**src/rtl/alu_pkg.sv**
```systemverilog
// Shared opcode and FSM state definitions for the arbitrated ALU.
package alu_pkg;

  localparam logic [2:0] OP_PASS = 3'b000;
  localparam logic [2:0] OP_ADD  = 3'b001;
  localparam logic [2:0] OP_SUB  = 3'b010;
  localparam logic [2:0] OP_DIV  = 3'b011;
  localparam logic [2:0] OP_MOD  = 3'b100;
  localparam logic [2:0] OP_SHL  = 3'b101;
  localparam logic [2:0] OP_SHR  = 3'b110;
  localparam logic [2:0] OP_GT   = 3'b111;

  typedef enum logic [1:0] {
    ST_IDLE = 2'b00,
    ST_EXEC = 2'b01,
    ST_RESP = 2'b10
  } state_t;

endpackage

```
**src/rtl/alu_arbiter_alu.sv**
```systemverilog
// Combinational ALU: unsigned operands, WIDTH+1 result, error flag on divide/modulus by zero.
module alu_arbiter_alu
  import alu_pkg::*;
#(
  parameter int WIDTH = 8
) (
  input  logic [2:0]       sel,
  input  logic [WIDTH-1:0] a,
  input  logic [WIDTH-1:0] b,
  output logic [WIDTH:0]   res,
  output logic             err
);

  logic [WIDTH:0] a_x;
  logic [WIDTH:0] b_x;

  assign a_x = {1'b0, a};
  assign b_x = {1'b0, b};

  // Shifts move by one position; shr result is a plain logical shift of a.
  always_comb begin
    res = '0;
    err = 1'b0;
    case (sel)
      OP_PASS: res = a_x;
      OP_ADD:  res = a_x + b_x;
      OP_SUB:  res = a_x - b_x;
      OP_DIV: begin
        if (b == '0) err = 1'b1;
        else         res = {1'b0, a / b};
      end
      OP_MOD: begin
        if (b == '0) err = 1'b1;
        else         res = {1'b0, a % b};
      end
      OP_SHL:  res = {a, 1'b0};
      OP_SHR:  res = {2'b00, a[WIDTH-1:1]};
      OP_GT:   res = {{WIDTH{1'b0}}, (a > b)};
      default: res = '0;
    endcase
  end

endmodule

```
**src/rtl/alu_arbiter.sv**
```systemverilog
// Two-requester round-robin front end for a shared ALU; one command in flight, IDLE->EXEC->RESP.
module alu_arbiter
  import alu_pkg::*;
#(
  parameter int WIDTH = 8
) (
  input  logic             clk,
  input  logic             rst_n,
  input  logic             req0_valid,
  output logic             req0_ready,
  input  logic [2:0]       req0_sel,
  input  logic [WIDTH-1:0] req0_a,
  input  logic [WIDTH-1:0] req0_b,
  input  logic             req1_valid,
  output logic             req1_ready,
  input  logic [2:0]       req1_sel,
  input  logic [WIDTH-1:0] req1_a,
  input  logic [WIDTH-1:0] req1_b,
  output logic             rsp_valid,
  input  logic             rsp_ready,
  output logic             rsp_id,
  output logic [WIDTH:0]   rsp_data,
  output logic             rsp_err
);

  state_t           state;
  logic             last_grant;
  logic [2:0]       sel_p0;
  logic [WIDTH-1:0] a_p0;
  logic [WIDTH-1:0] b_p0;
  logic             id_p0;
  logic             gnt_any;
  logic             gnt_id;
  logic             idle;
  logic [WIDTH:0]   alu_res;
  logic             alu_err;

  // On a tie the requester that did not win last time is granted.
  always_comb begin
    gnt_any = req0_valid | req1_valid;
    if (req0_valid && req1_valid) gnt_id = ~last_grant;
    else                          gnt_id = req1_valid;
  end

  assign idle       = rst_n && (state == ST_IDLE);
  assign req0_ready = idle && gnt_any && !gnt_id;
  assign req1_ready = idle && gnt_id;

  alu_arbiter_alu #(
    .WIDTH (WIDTH)
  ) u_alu (
    .sel (sel_p0),
    .a   (a_p0),
    .b   (b_p0),
    .res (alu_res),
    .err (alu_err)
  );

  always_ff @(posedge clk or negedge rst_n) begin
    if (!rst_n) begin
      state      <= ST_IDLE;
      last_grant <= 1'b1;
      sel_p0     <= '0;
      a_p0       <= '0;
      b_p0       <= '0;
      id_p0      <= 1'b0;
      rsp_valid  <= 1'b0;
      rsp_id     <= 1'b0;
      rsp_data   <= '0;
      rsp_err    <= 1'b0;
    end else begin
      case (state)
        // p0: capture the granted command
        ST_IDLE: begin
          if (gnt_any) begin
            sel_p0     <= gnt_id ? req1_sel : req0_sel;
            a_p0       <= gnt_id ? req1_a   : req0_a;
            b_p0       <= gnt_id ? req1_b   : req0_b;
            id_p0      <= gnt_id;
            last_grant <= gnt_id;
            state      <= ST_EXEC;
          end
        end
        // p1: register ALU result into the response
        ST_EXEC: begin
          rsp_data  <= alu_res;
          rsp_err   <= alu_err;
          rsp_id    <= id_p0;
          rsp_valid <= 1'b1;
          state     <= ST_RESP;
        end
        ST_RESP: begin
          if (rsp_ready) begin
            rsp_valid <= 1'b0;
            state     <= ST_IDLE;
          end
        end
        default: state <= ST_IDLE;
      endcase
    end
  end

endmodule

```
**config.mk**
```make
export PLATFORM = asap7
export DESIGN_NAME = alu_arbiter
export DESIGN_NICKNAME = d
export VERILOG_FILES = /design/src/rtl/alu_pkg.sv /design/src/rtl/alu_arbiter_alu.sv /design/src/rtl/alu_arbiter.sv
export SDC_FILE = /design/constraint.sdc
export NUM_CORES = 1
export LEC_CHECK = 0
export BUFFER_PORTS_ARGS = -buffer_cell BUFx4_ASAP7_75t_R
export CAP_MARGIN = 20
export CORE_MARGIN = 1.2
export CORE_UTILIZATION = 55
export CORNER = BC
export CTS_BUF_LIST = BUFx8_ASAP7_75t_R
export CTS_CLUSTER_DIAMETER = 8
export DETAILED_ROUTE_END_ITERATION = 12
export PLACE_DENSITY_LB_ADDON = 0.2
export SETUP_SLACK_MARGIN = 30.0
export SLEW_MARGIN = 20
export SYNTH_ARGS = -nofsm -noshare
export SYNTH_HDL_FRONTEND = slang
export SYNTH_SLANG_ARGS = --single-unit
```
**constraint.sdc**
```tcl
# times in ps, capacitances in fF
create_clock -name clk -period 2860 [get_ports clk]
set_clock_uncertainty 15 [all_clocks]
set_input_delay 572 -clock clk [delete_from_list [all_inputs] [get_ports clk]]
set_output_delay 572 -clock clk [all_outputs]
set_load 2 [all_outputs]
```
==> summary.md, run 1 <==
| Metric | Value |
|---|---|
| Status | `completed` |
| Pin count of the biggest net entering global routing | `43` |
| Max Cap Viol | `0` |
| CTS H-Tree Depth | `2` |
| Reg2reg setup slack | `1535 ps` |
| Tmin final | `about 1400 ps` |
| Complex-gate fraction of the synthesized area | `about 32%` |
| Final Slew Violations | `0` |
| WL per Instance | `2.22 µm` |
| Critical-path maximum fanout | `22` |
| Share of the synthesized area in the top cell type | `16.7%` |
| Syn avg cell area | `0.119 µm²` |
| DR vias | `6451` |
| Clock slew at reported path FFs | `11 ps` |
| Setup-failing EPs final | `0` |
| Ant diodes | `0` |
| Leading area contributor after synthesis | `DFFASRHQNx1` |
| ANT nets after route | `0` |
| Post-detail-place hpwl | `about 1.4 mm` |
| Worst Tran Pin Value | `174 ps` |
| Hold WS | `23.9 ps` |
| Largest family of logic cells by synthesized area | `compound AO/OA/AOI/OAI gates` |
| WL M2 | `635 µm` |
| Overflow after GRT | `0` |
| Final GP Congestion | `0.620` |
| Hold Crit Class | `reg -> reg` |
| CP peak stage delay | `around 69 ps` |
| Post-CTS Resized | `0` |
| Hold Path Stages | `1` |
| Worst-Skew Late Latency | `37 ps` |
| IO buf count | `56` |
| Final nets | `774` |
| Via density | `8.02` |
| Yosys reg bits | `35` |
| Buf/Inv on CP | `3` |
| Clk Tree Root Cell | `BUFx8` |
| CP most frequent cell | `BUFx4` |
| Critical Path End Type | `primary output` |
| Initial Util | `about 57%` |
| WS Path Type | `in -> out` |
| CTS Hold Buffers Added | `0` |
| CTS tree | `built` |
| Min-delay src | `rsp_data[7]` |
| Post-CTS setup buffer count | `0` |
| M3 routed WL | `about 920 µm` |
| Post-synth ARST share | `100%` |
| Vias in the first global route | `5889` |
| Global-route wire length before repair | `2.86 mm` |
| CP arrival | `around 780 ps` |
| DR iter-0 viols | `199` |
| Die H | `14.4 µm` |
| Setup tns final | `0 ps` |
| Synth area leaders | `DFFASRHQNx1, NAND2x1, XNOR2x2` |
| FP Rows | `43` |
| CP top delay family | `buffers and inverters` |
| Crit start category | `input pin` |
| Crit-path cells | `BUFx4 -> OAI21x1 -> INVx1 -> AND3x1 -> BUFx4` |
| Routed wire length | `~1.8 mm` |
| Library cells used by synthesis | `50` |
| P&R area growth vs syn | `8.74%` |
| Total GRT Usage | `10.3%` |
| Period utilization | `47.7%` |
| Share of cells above drive strength 1 | `between 30% and 40%` |
| Unrepaired setup endpoints after global routing | `no` |
| Origin of the critical flop-to-flop path | `b_p0[1]` |
| DR pass1 iterations | `4` |
| Hold worst-path end | `rsp_data[7]` |
| Synth Cell Area | `between 70 and 80 µm²` |
| R2R cell count | `46` |
| WL M4 | `about 180 µm` |
| Slowest CP cell | `INVx1` |
| Area share of fa/ha/maj cells after synthesis | `5.65%` |
| Main synth FF type | `DFFASRHQNx1` |
| Post-synthesis simple-gate area fraction | `28.4%` |
| Die W | `14.4 µm` |
| Synth Instances | `667` |
| Total die area | `208 µm²` |
| Xor/xnor share of the synthesized area | `8.13%` |
| Core Area | `139 µm²` |
| Required @ worst endpoint | `around 2300 ps` |
| Fmax | `~730 MHz` |
| Post-route DRC | `0` |
| Ys Warns | `1` |
| Final Hold Vio Count | `0` |
| TritonCTS sink count | `35` |
| Num CTS Buffers | `5` |
| # IOs | `57` |
| Clock buffer depth | `2` |
| R2R Path End | `rsp_data[5]` |
| Register area share after synthesis | `between 10% and 20%` |
| Max-slew headroom | `between 40% and 50%` |
==> worst reg2reg max path, delay by kind of cell (launching register included) <==
kind	cells	stage delay, ps
XOR/XNOR	4	112
flip-flops	1	88
adder cells (fa/ha/maj)	6	166
AO/OA/AOI/OAI	15	370
AND/OR/NAND/NOR	17	436
buffers and inverters	4	133
==> cell families after synthesis <==
kind of cell,after synthesis
buffers and inverters,122
other,1
xor gates and xnor gates,40
adders and majority gates,27
and+or+nand+nor,235
DFF,35
AOI/OAI and AO/OA,207
==> layer usage <==
layer  global-route usage, %  vias to the layer above  part of all wire (%)
M1                         -                     2408                     -
M2                      23.0                     3555                    36
M3                      22.2                      443                    52
M4                      2.28                       45                    10
M5                      1.99                        0                   2.5
M6                         0                        0                     0
M7                         0                        -                     0
==> placed cells by master, fill, tap and decap left out, types with 4 or more instances in the layout <==
master        n
AO21x1       40
AOI21x1      39
AND4x1        6
NOR3x1        4
OR4x1        15
AO32x1        7
NOR2x1       11
NAND3x1       6
AO211x2       5
TIEHIx1      35
BUFx4        56
XNOR2x2      30
AND3x1       29
AND2x2       26
OR5x1         4
MAJx2        14
NAND2x1      62
DFFASRHQNx1  35
XOR2x2        7
AND5x1        6
OA21x2       24
OAI22x1       4
AND4x2        4
FAx1         13
AOI22x1       4
AOI211x1      6
AO221x1      10
OAI21x1      13
OA211x2      33
OR3x1        33
AOI221x1      7
BUFx8         5
INVx1        76
OR2x2        20
==> how the worst max path moves through the flow <==
stage / startpoint / to / slack (ps) / cells after the start
6_report: req0_valid / req0_ready / 1496 / 5
5_1_grt: req0_valid / req0_ready / 1488 / 5
4_1_cts: req0_valid / req0_ready / 1497 / 5
3_5_place_dp: req0_valid / req0_ready / 1497 / 5
3_3_place_gp: req0_valid / req0_ready / 1503 / 5
2_1_floorplan: req0_valid / req0_ready / 1613 / 6
==> area by class of cell <==
cell class / instances / area [µm²]
fill: 750 / 52.2
multi-input combinational: 509 / 59.0
sequential: 35 / 13.3
timing repair buffer: 56 / 5.72
inverter: 76 / 3.32
tie: 35 / 1.53
tap: 86 / 2.51
clock inverter: 2 / 0.160
clock buffer: 5 / 0.875
==> sequential cells by signal (all words and copies together), names as in the netlist <==
signal	cells
a_p0	8
b_p0	8
id_p0	1
last_grant	1
rsp_data	9
rsp_err	1
rsp_id	1
rsp_valid	1
sel_p0	3
state	2
==> cell usage after synthesis (2+ instances only) <==
library cell  count
AND2x2           26
AOI221x1          7
BUFx6f            6
AO21x1           40
NAND2x1          62
OA22x2            2
AND3x2            2
AO32x1            7
XNOR2x1           3
OR4x1            15
XOR2x2            7
NAND2x2           2
OAI22x1           4
AO21x2            3
AOI22x1           4
AOI211x1          6
NOR2x1           11
AO221x1          10
AOI21x1          39
AND4x2            4
OA21x2           24
FAx1             13
AND3x1           29
BUFx2            39
AO22x1            2
DFFASRHQNx1      35
OR3x1            33
INVx1            76
NAND3x1           6
OR5x1             4
OA31x2            3
OAI21x1          13
AND4x1            6
MAJx2            14
AO211x2           5
AO31x2            3
XNOR2x2          30
OA211x2          33
OR2x2            20
NOR3x1            4
AND5x1            6
==> stage by stage <==
stage               util [%]  instance area, µm²  cells  setup WS (ps)
floorplan                  -                80.9    701           1613
global placement        61.6                85.4    797           1503
detailed placement      61.6                85.4    797           1497
CTS                     62.3                86.4    804           1497
global route            62.3                86.4    804           1488
finish                  62.3                86.4    804           1496
Power of run 1 is left out: the tool's default activity adds up to more than one toggle a clock period on the data nets, which glitch-free logic cannot reach.
==> inputs of run 2 (changes only) <==
- clock period: 2860 -> 1325 ps (I/O delays scaled with it)
==> summary.md, run 2 (same netlist as run 1, synthesis figures left out) <==
| Metric | Value |
|---|---|
| Overflow after GRT | `0 (unchanged)` |
| Final nets | `781 (was 774)` |
| Tmin final | `1251 ps` |
| IO buf count | `56 (unchanged)` |
| Clock buffer depth | `2 (unchanged)` |
| TritonCTS sink count | `35 (unchanged)` |
| Critical Path End Type | `flop (was primary output)` |
| Max-slew headroom | `48.1% (was 45.7%)` |
| Reg with most FFs | `rsp_data (unchanged)` |
| Final Hold Vio Count | `0 (unchanged)` |
| CTS tree | `built (unchanged)` |
| Origin of the critical flop-to-flop path | `b_p0[6] (was b_p0[1])` |
| Multi-input logic area | `59.0 µm² (unchanged)` |
| DR vias | `6642 (was 6451)` |
| Post-route DRC | `0 (unchanged)` |
| Post-detail-place hpwl | `1.46 mm (was 1.40 mm)` |
| Setup tns final | `0 ps (unchanged)` |
| # IOs | `57 (unchanged)` |
| Initial Util | `57.3% (unchanged)` |
| Clk Tree Root Cell | `BUFx8 (unchanged)` |
| Vias in the first global route | `5989 (was 5889)` |
| Reg2reg setup slack | `74 ps (was 1535 ps)` |
| Num CTS Buffers | `5 (unchanged)` |
| Max Cap Viol | `0 (unchanged)` |
| CTS H-Tree Depth | `2 (unchanged)` |
| CP endpoint | `rsp_data[5] (was req0_ready)` |
| Pin count of the biggest net entering global routing | `43 (unchanged)` |
| R2R cell count | `46 (unchanged)` |
| Critical-path maximum fanout | `15 (was 22)` |
| DR iter-0 viols | `166 (was 199)` |
| R2R Path End | `rsp_data[5] (unchanged)` |
| Total GRT Usage | `10.8% (was 10.3%)` |
| M3 routed WL | `949 µm (was 921 µm)` |
| WL M2 | `651 µm (was 635 µm)` |
| Final GP Congestion | `0.632 (was 0.620)` |
| Routed wire length | `1.87 mm (was 1.78 mm)` |
| WL M4 | `218 µm (was 182 µm)` |
| FF/Latch Area | `13.3 µm² (unchanged)` |
| Ant diodes | `0 (unchanged)` |
| Post-CTS setup buffer count | `0 (unchanged)` |
| WL per Instance | `2.30 µm (was 2.22 µm)` |
| Share of cells above drive strength 1 | `35.3% (was 34.5%)` |
| Status | `completed (unchanged)` |
| Unrepaired setup endpoints after global routing | `no (unchanged)` |
| Total die area | `208 µm² (unchanged)` |
| Via density | `8.18 (was 8.02)` |
| Global-route wire length before repair | `2.98 mm (was 2.86 mm)` |
| Setup-failing EPs final | `0 (unchanged)` |
| Most frequent cells in the layout | `INVx1, NAND2x1, BUFx4 (unchanged)` |
| Die W | `14.4 µm (unchanged)` |
| Period utilization | `a little over nine tenths` |
| CP peak stage delay | `82 ps (was 69 ps)` |
| Required @ worst endpoint | `1333 ps (was 2273 ps)` |
| Highest routed layer | `M5 (unchanged)` |
| Final Slew Violations | `0 (unchanged)` |
| CP startpoint | `b_p0[6] (was req0_valid)` |
| CTS Hold Buffers Added | `0 (unchanged)` |
| Layout fillers | `785 (was 750)` |
| Worst-Skew Late Latency | `37 ps (about the same)` |
| Regs by FF count | `rsp_data: 9 flops, a_p0: 8 flops, b_p0: 8 flops (unchanged)` |
| FP Rows | `43 (unchanged)` |
| Number of flip-flops in the largest register | `9 (unchanged)` |
| WS Path Type | `reg -> reg (was in -> out)` |
| Die H | `14.4 µm (unchanged)` |
| Fmax | `~800 MHz` |
| ANT nets after route | `0 (unchanged)` |
| Most common cell after layout, fill and taps aside | `INVx1 (unchanged)` |
| DR pass1 iterations | `4 (unchanged)` |
| P&R area growth vs syn | `9.60% (was 8.74%)` |
| CP arrival | `1259 ps (was 777 ps)` |
| CP most frequent cell | `FAx1 (was BUFx4)` |
| Clock slew at reported path FFs | `13 ps (was 11 ps)` |
| Crit start category | `flop (was input pin)` |
| Post-CTS Resized | `0 (unchanged)` |
| Core Area | `139 µm² (unchanged)` |
| Slowest CP cell | `DFFASRHQNx1 (was INVx1)` |
| Worst Tran Pin Value | `166 ps (was 174 ps)` |
| Hold Crit Class | `reg -> reg (unchanged)` |
-- run 2: stage by stage --
step	setup WS, ps	area (µm²)	util (%)	instances	hold WS (ps)
after global placement	126	86.0	62.0	804	25.1
final	74.3	87.1	62.8	812	24.5
after global routing	32.9	87.1	62.8	812	26.2
after CTS	88.6	87.1	62.8	812	24.4
after detailed placement	92.3	86.0	62.0	804	24.1
after floorplan	175	80.9	-	701	22.3
-- run 2: cell type report --
cell class	count	area share (%)
timing repair buffer	63	7.27
inverter	76	3.82
sequential	35	15.2
clock buffer	5	1.00
clock inverter	3	0.268
multi-input combinational	509	67.8
tap	86	2.88
tie	35	1.76
-- run 2: critical path: cells and delay by family, from the launching register on --
| family | cells | cell delay (ps) |
|---|---|---|
| fa+ha+maj | 6 | 173 |
| flops | 1 | 82 |
| simple gates | 18 | 462 |
| buf+inv | 3 | 37 |
| xor+xnor | 4 | 104 |
| compound gates | 15 | 348 |
-- run 2: worst min-delay path by stage --
stage           startpoint           to  cells past startpoint
5_1_grt        rsp_data[7]  rsp_data[7]                      1
6_report       rsp_data[7]  rsp_data[7]                      1
2_1_floorplan  rsp_data[7]  rsp_data[7]                      1
3_3_place_gp   rsp_data[7]  rsp_data[7]                      1
3_5_place_dp   rsp_data[7]  rsp_data[7]                      1
4_1_cts        rsp_data[7]  rsp_data[7]                      1
-- run 2: layer usage --
layer / global-route usage (%) / vias up
M7: 0 / -
M4: 2.02 / 60
M3: 23.0 / 507
M2: 24.8 / 3652
M5: 2.18 / 0
M1: - / 2423
M6: 0 / 0
Power of run 2 is left out for the same reason.
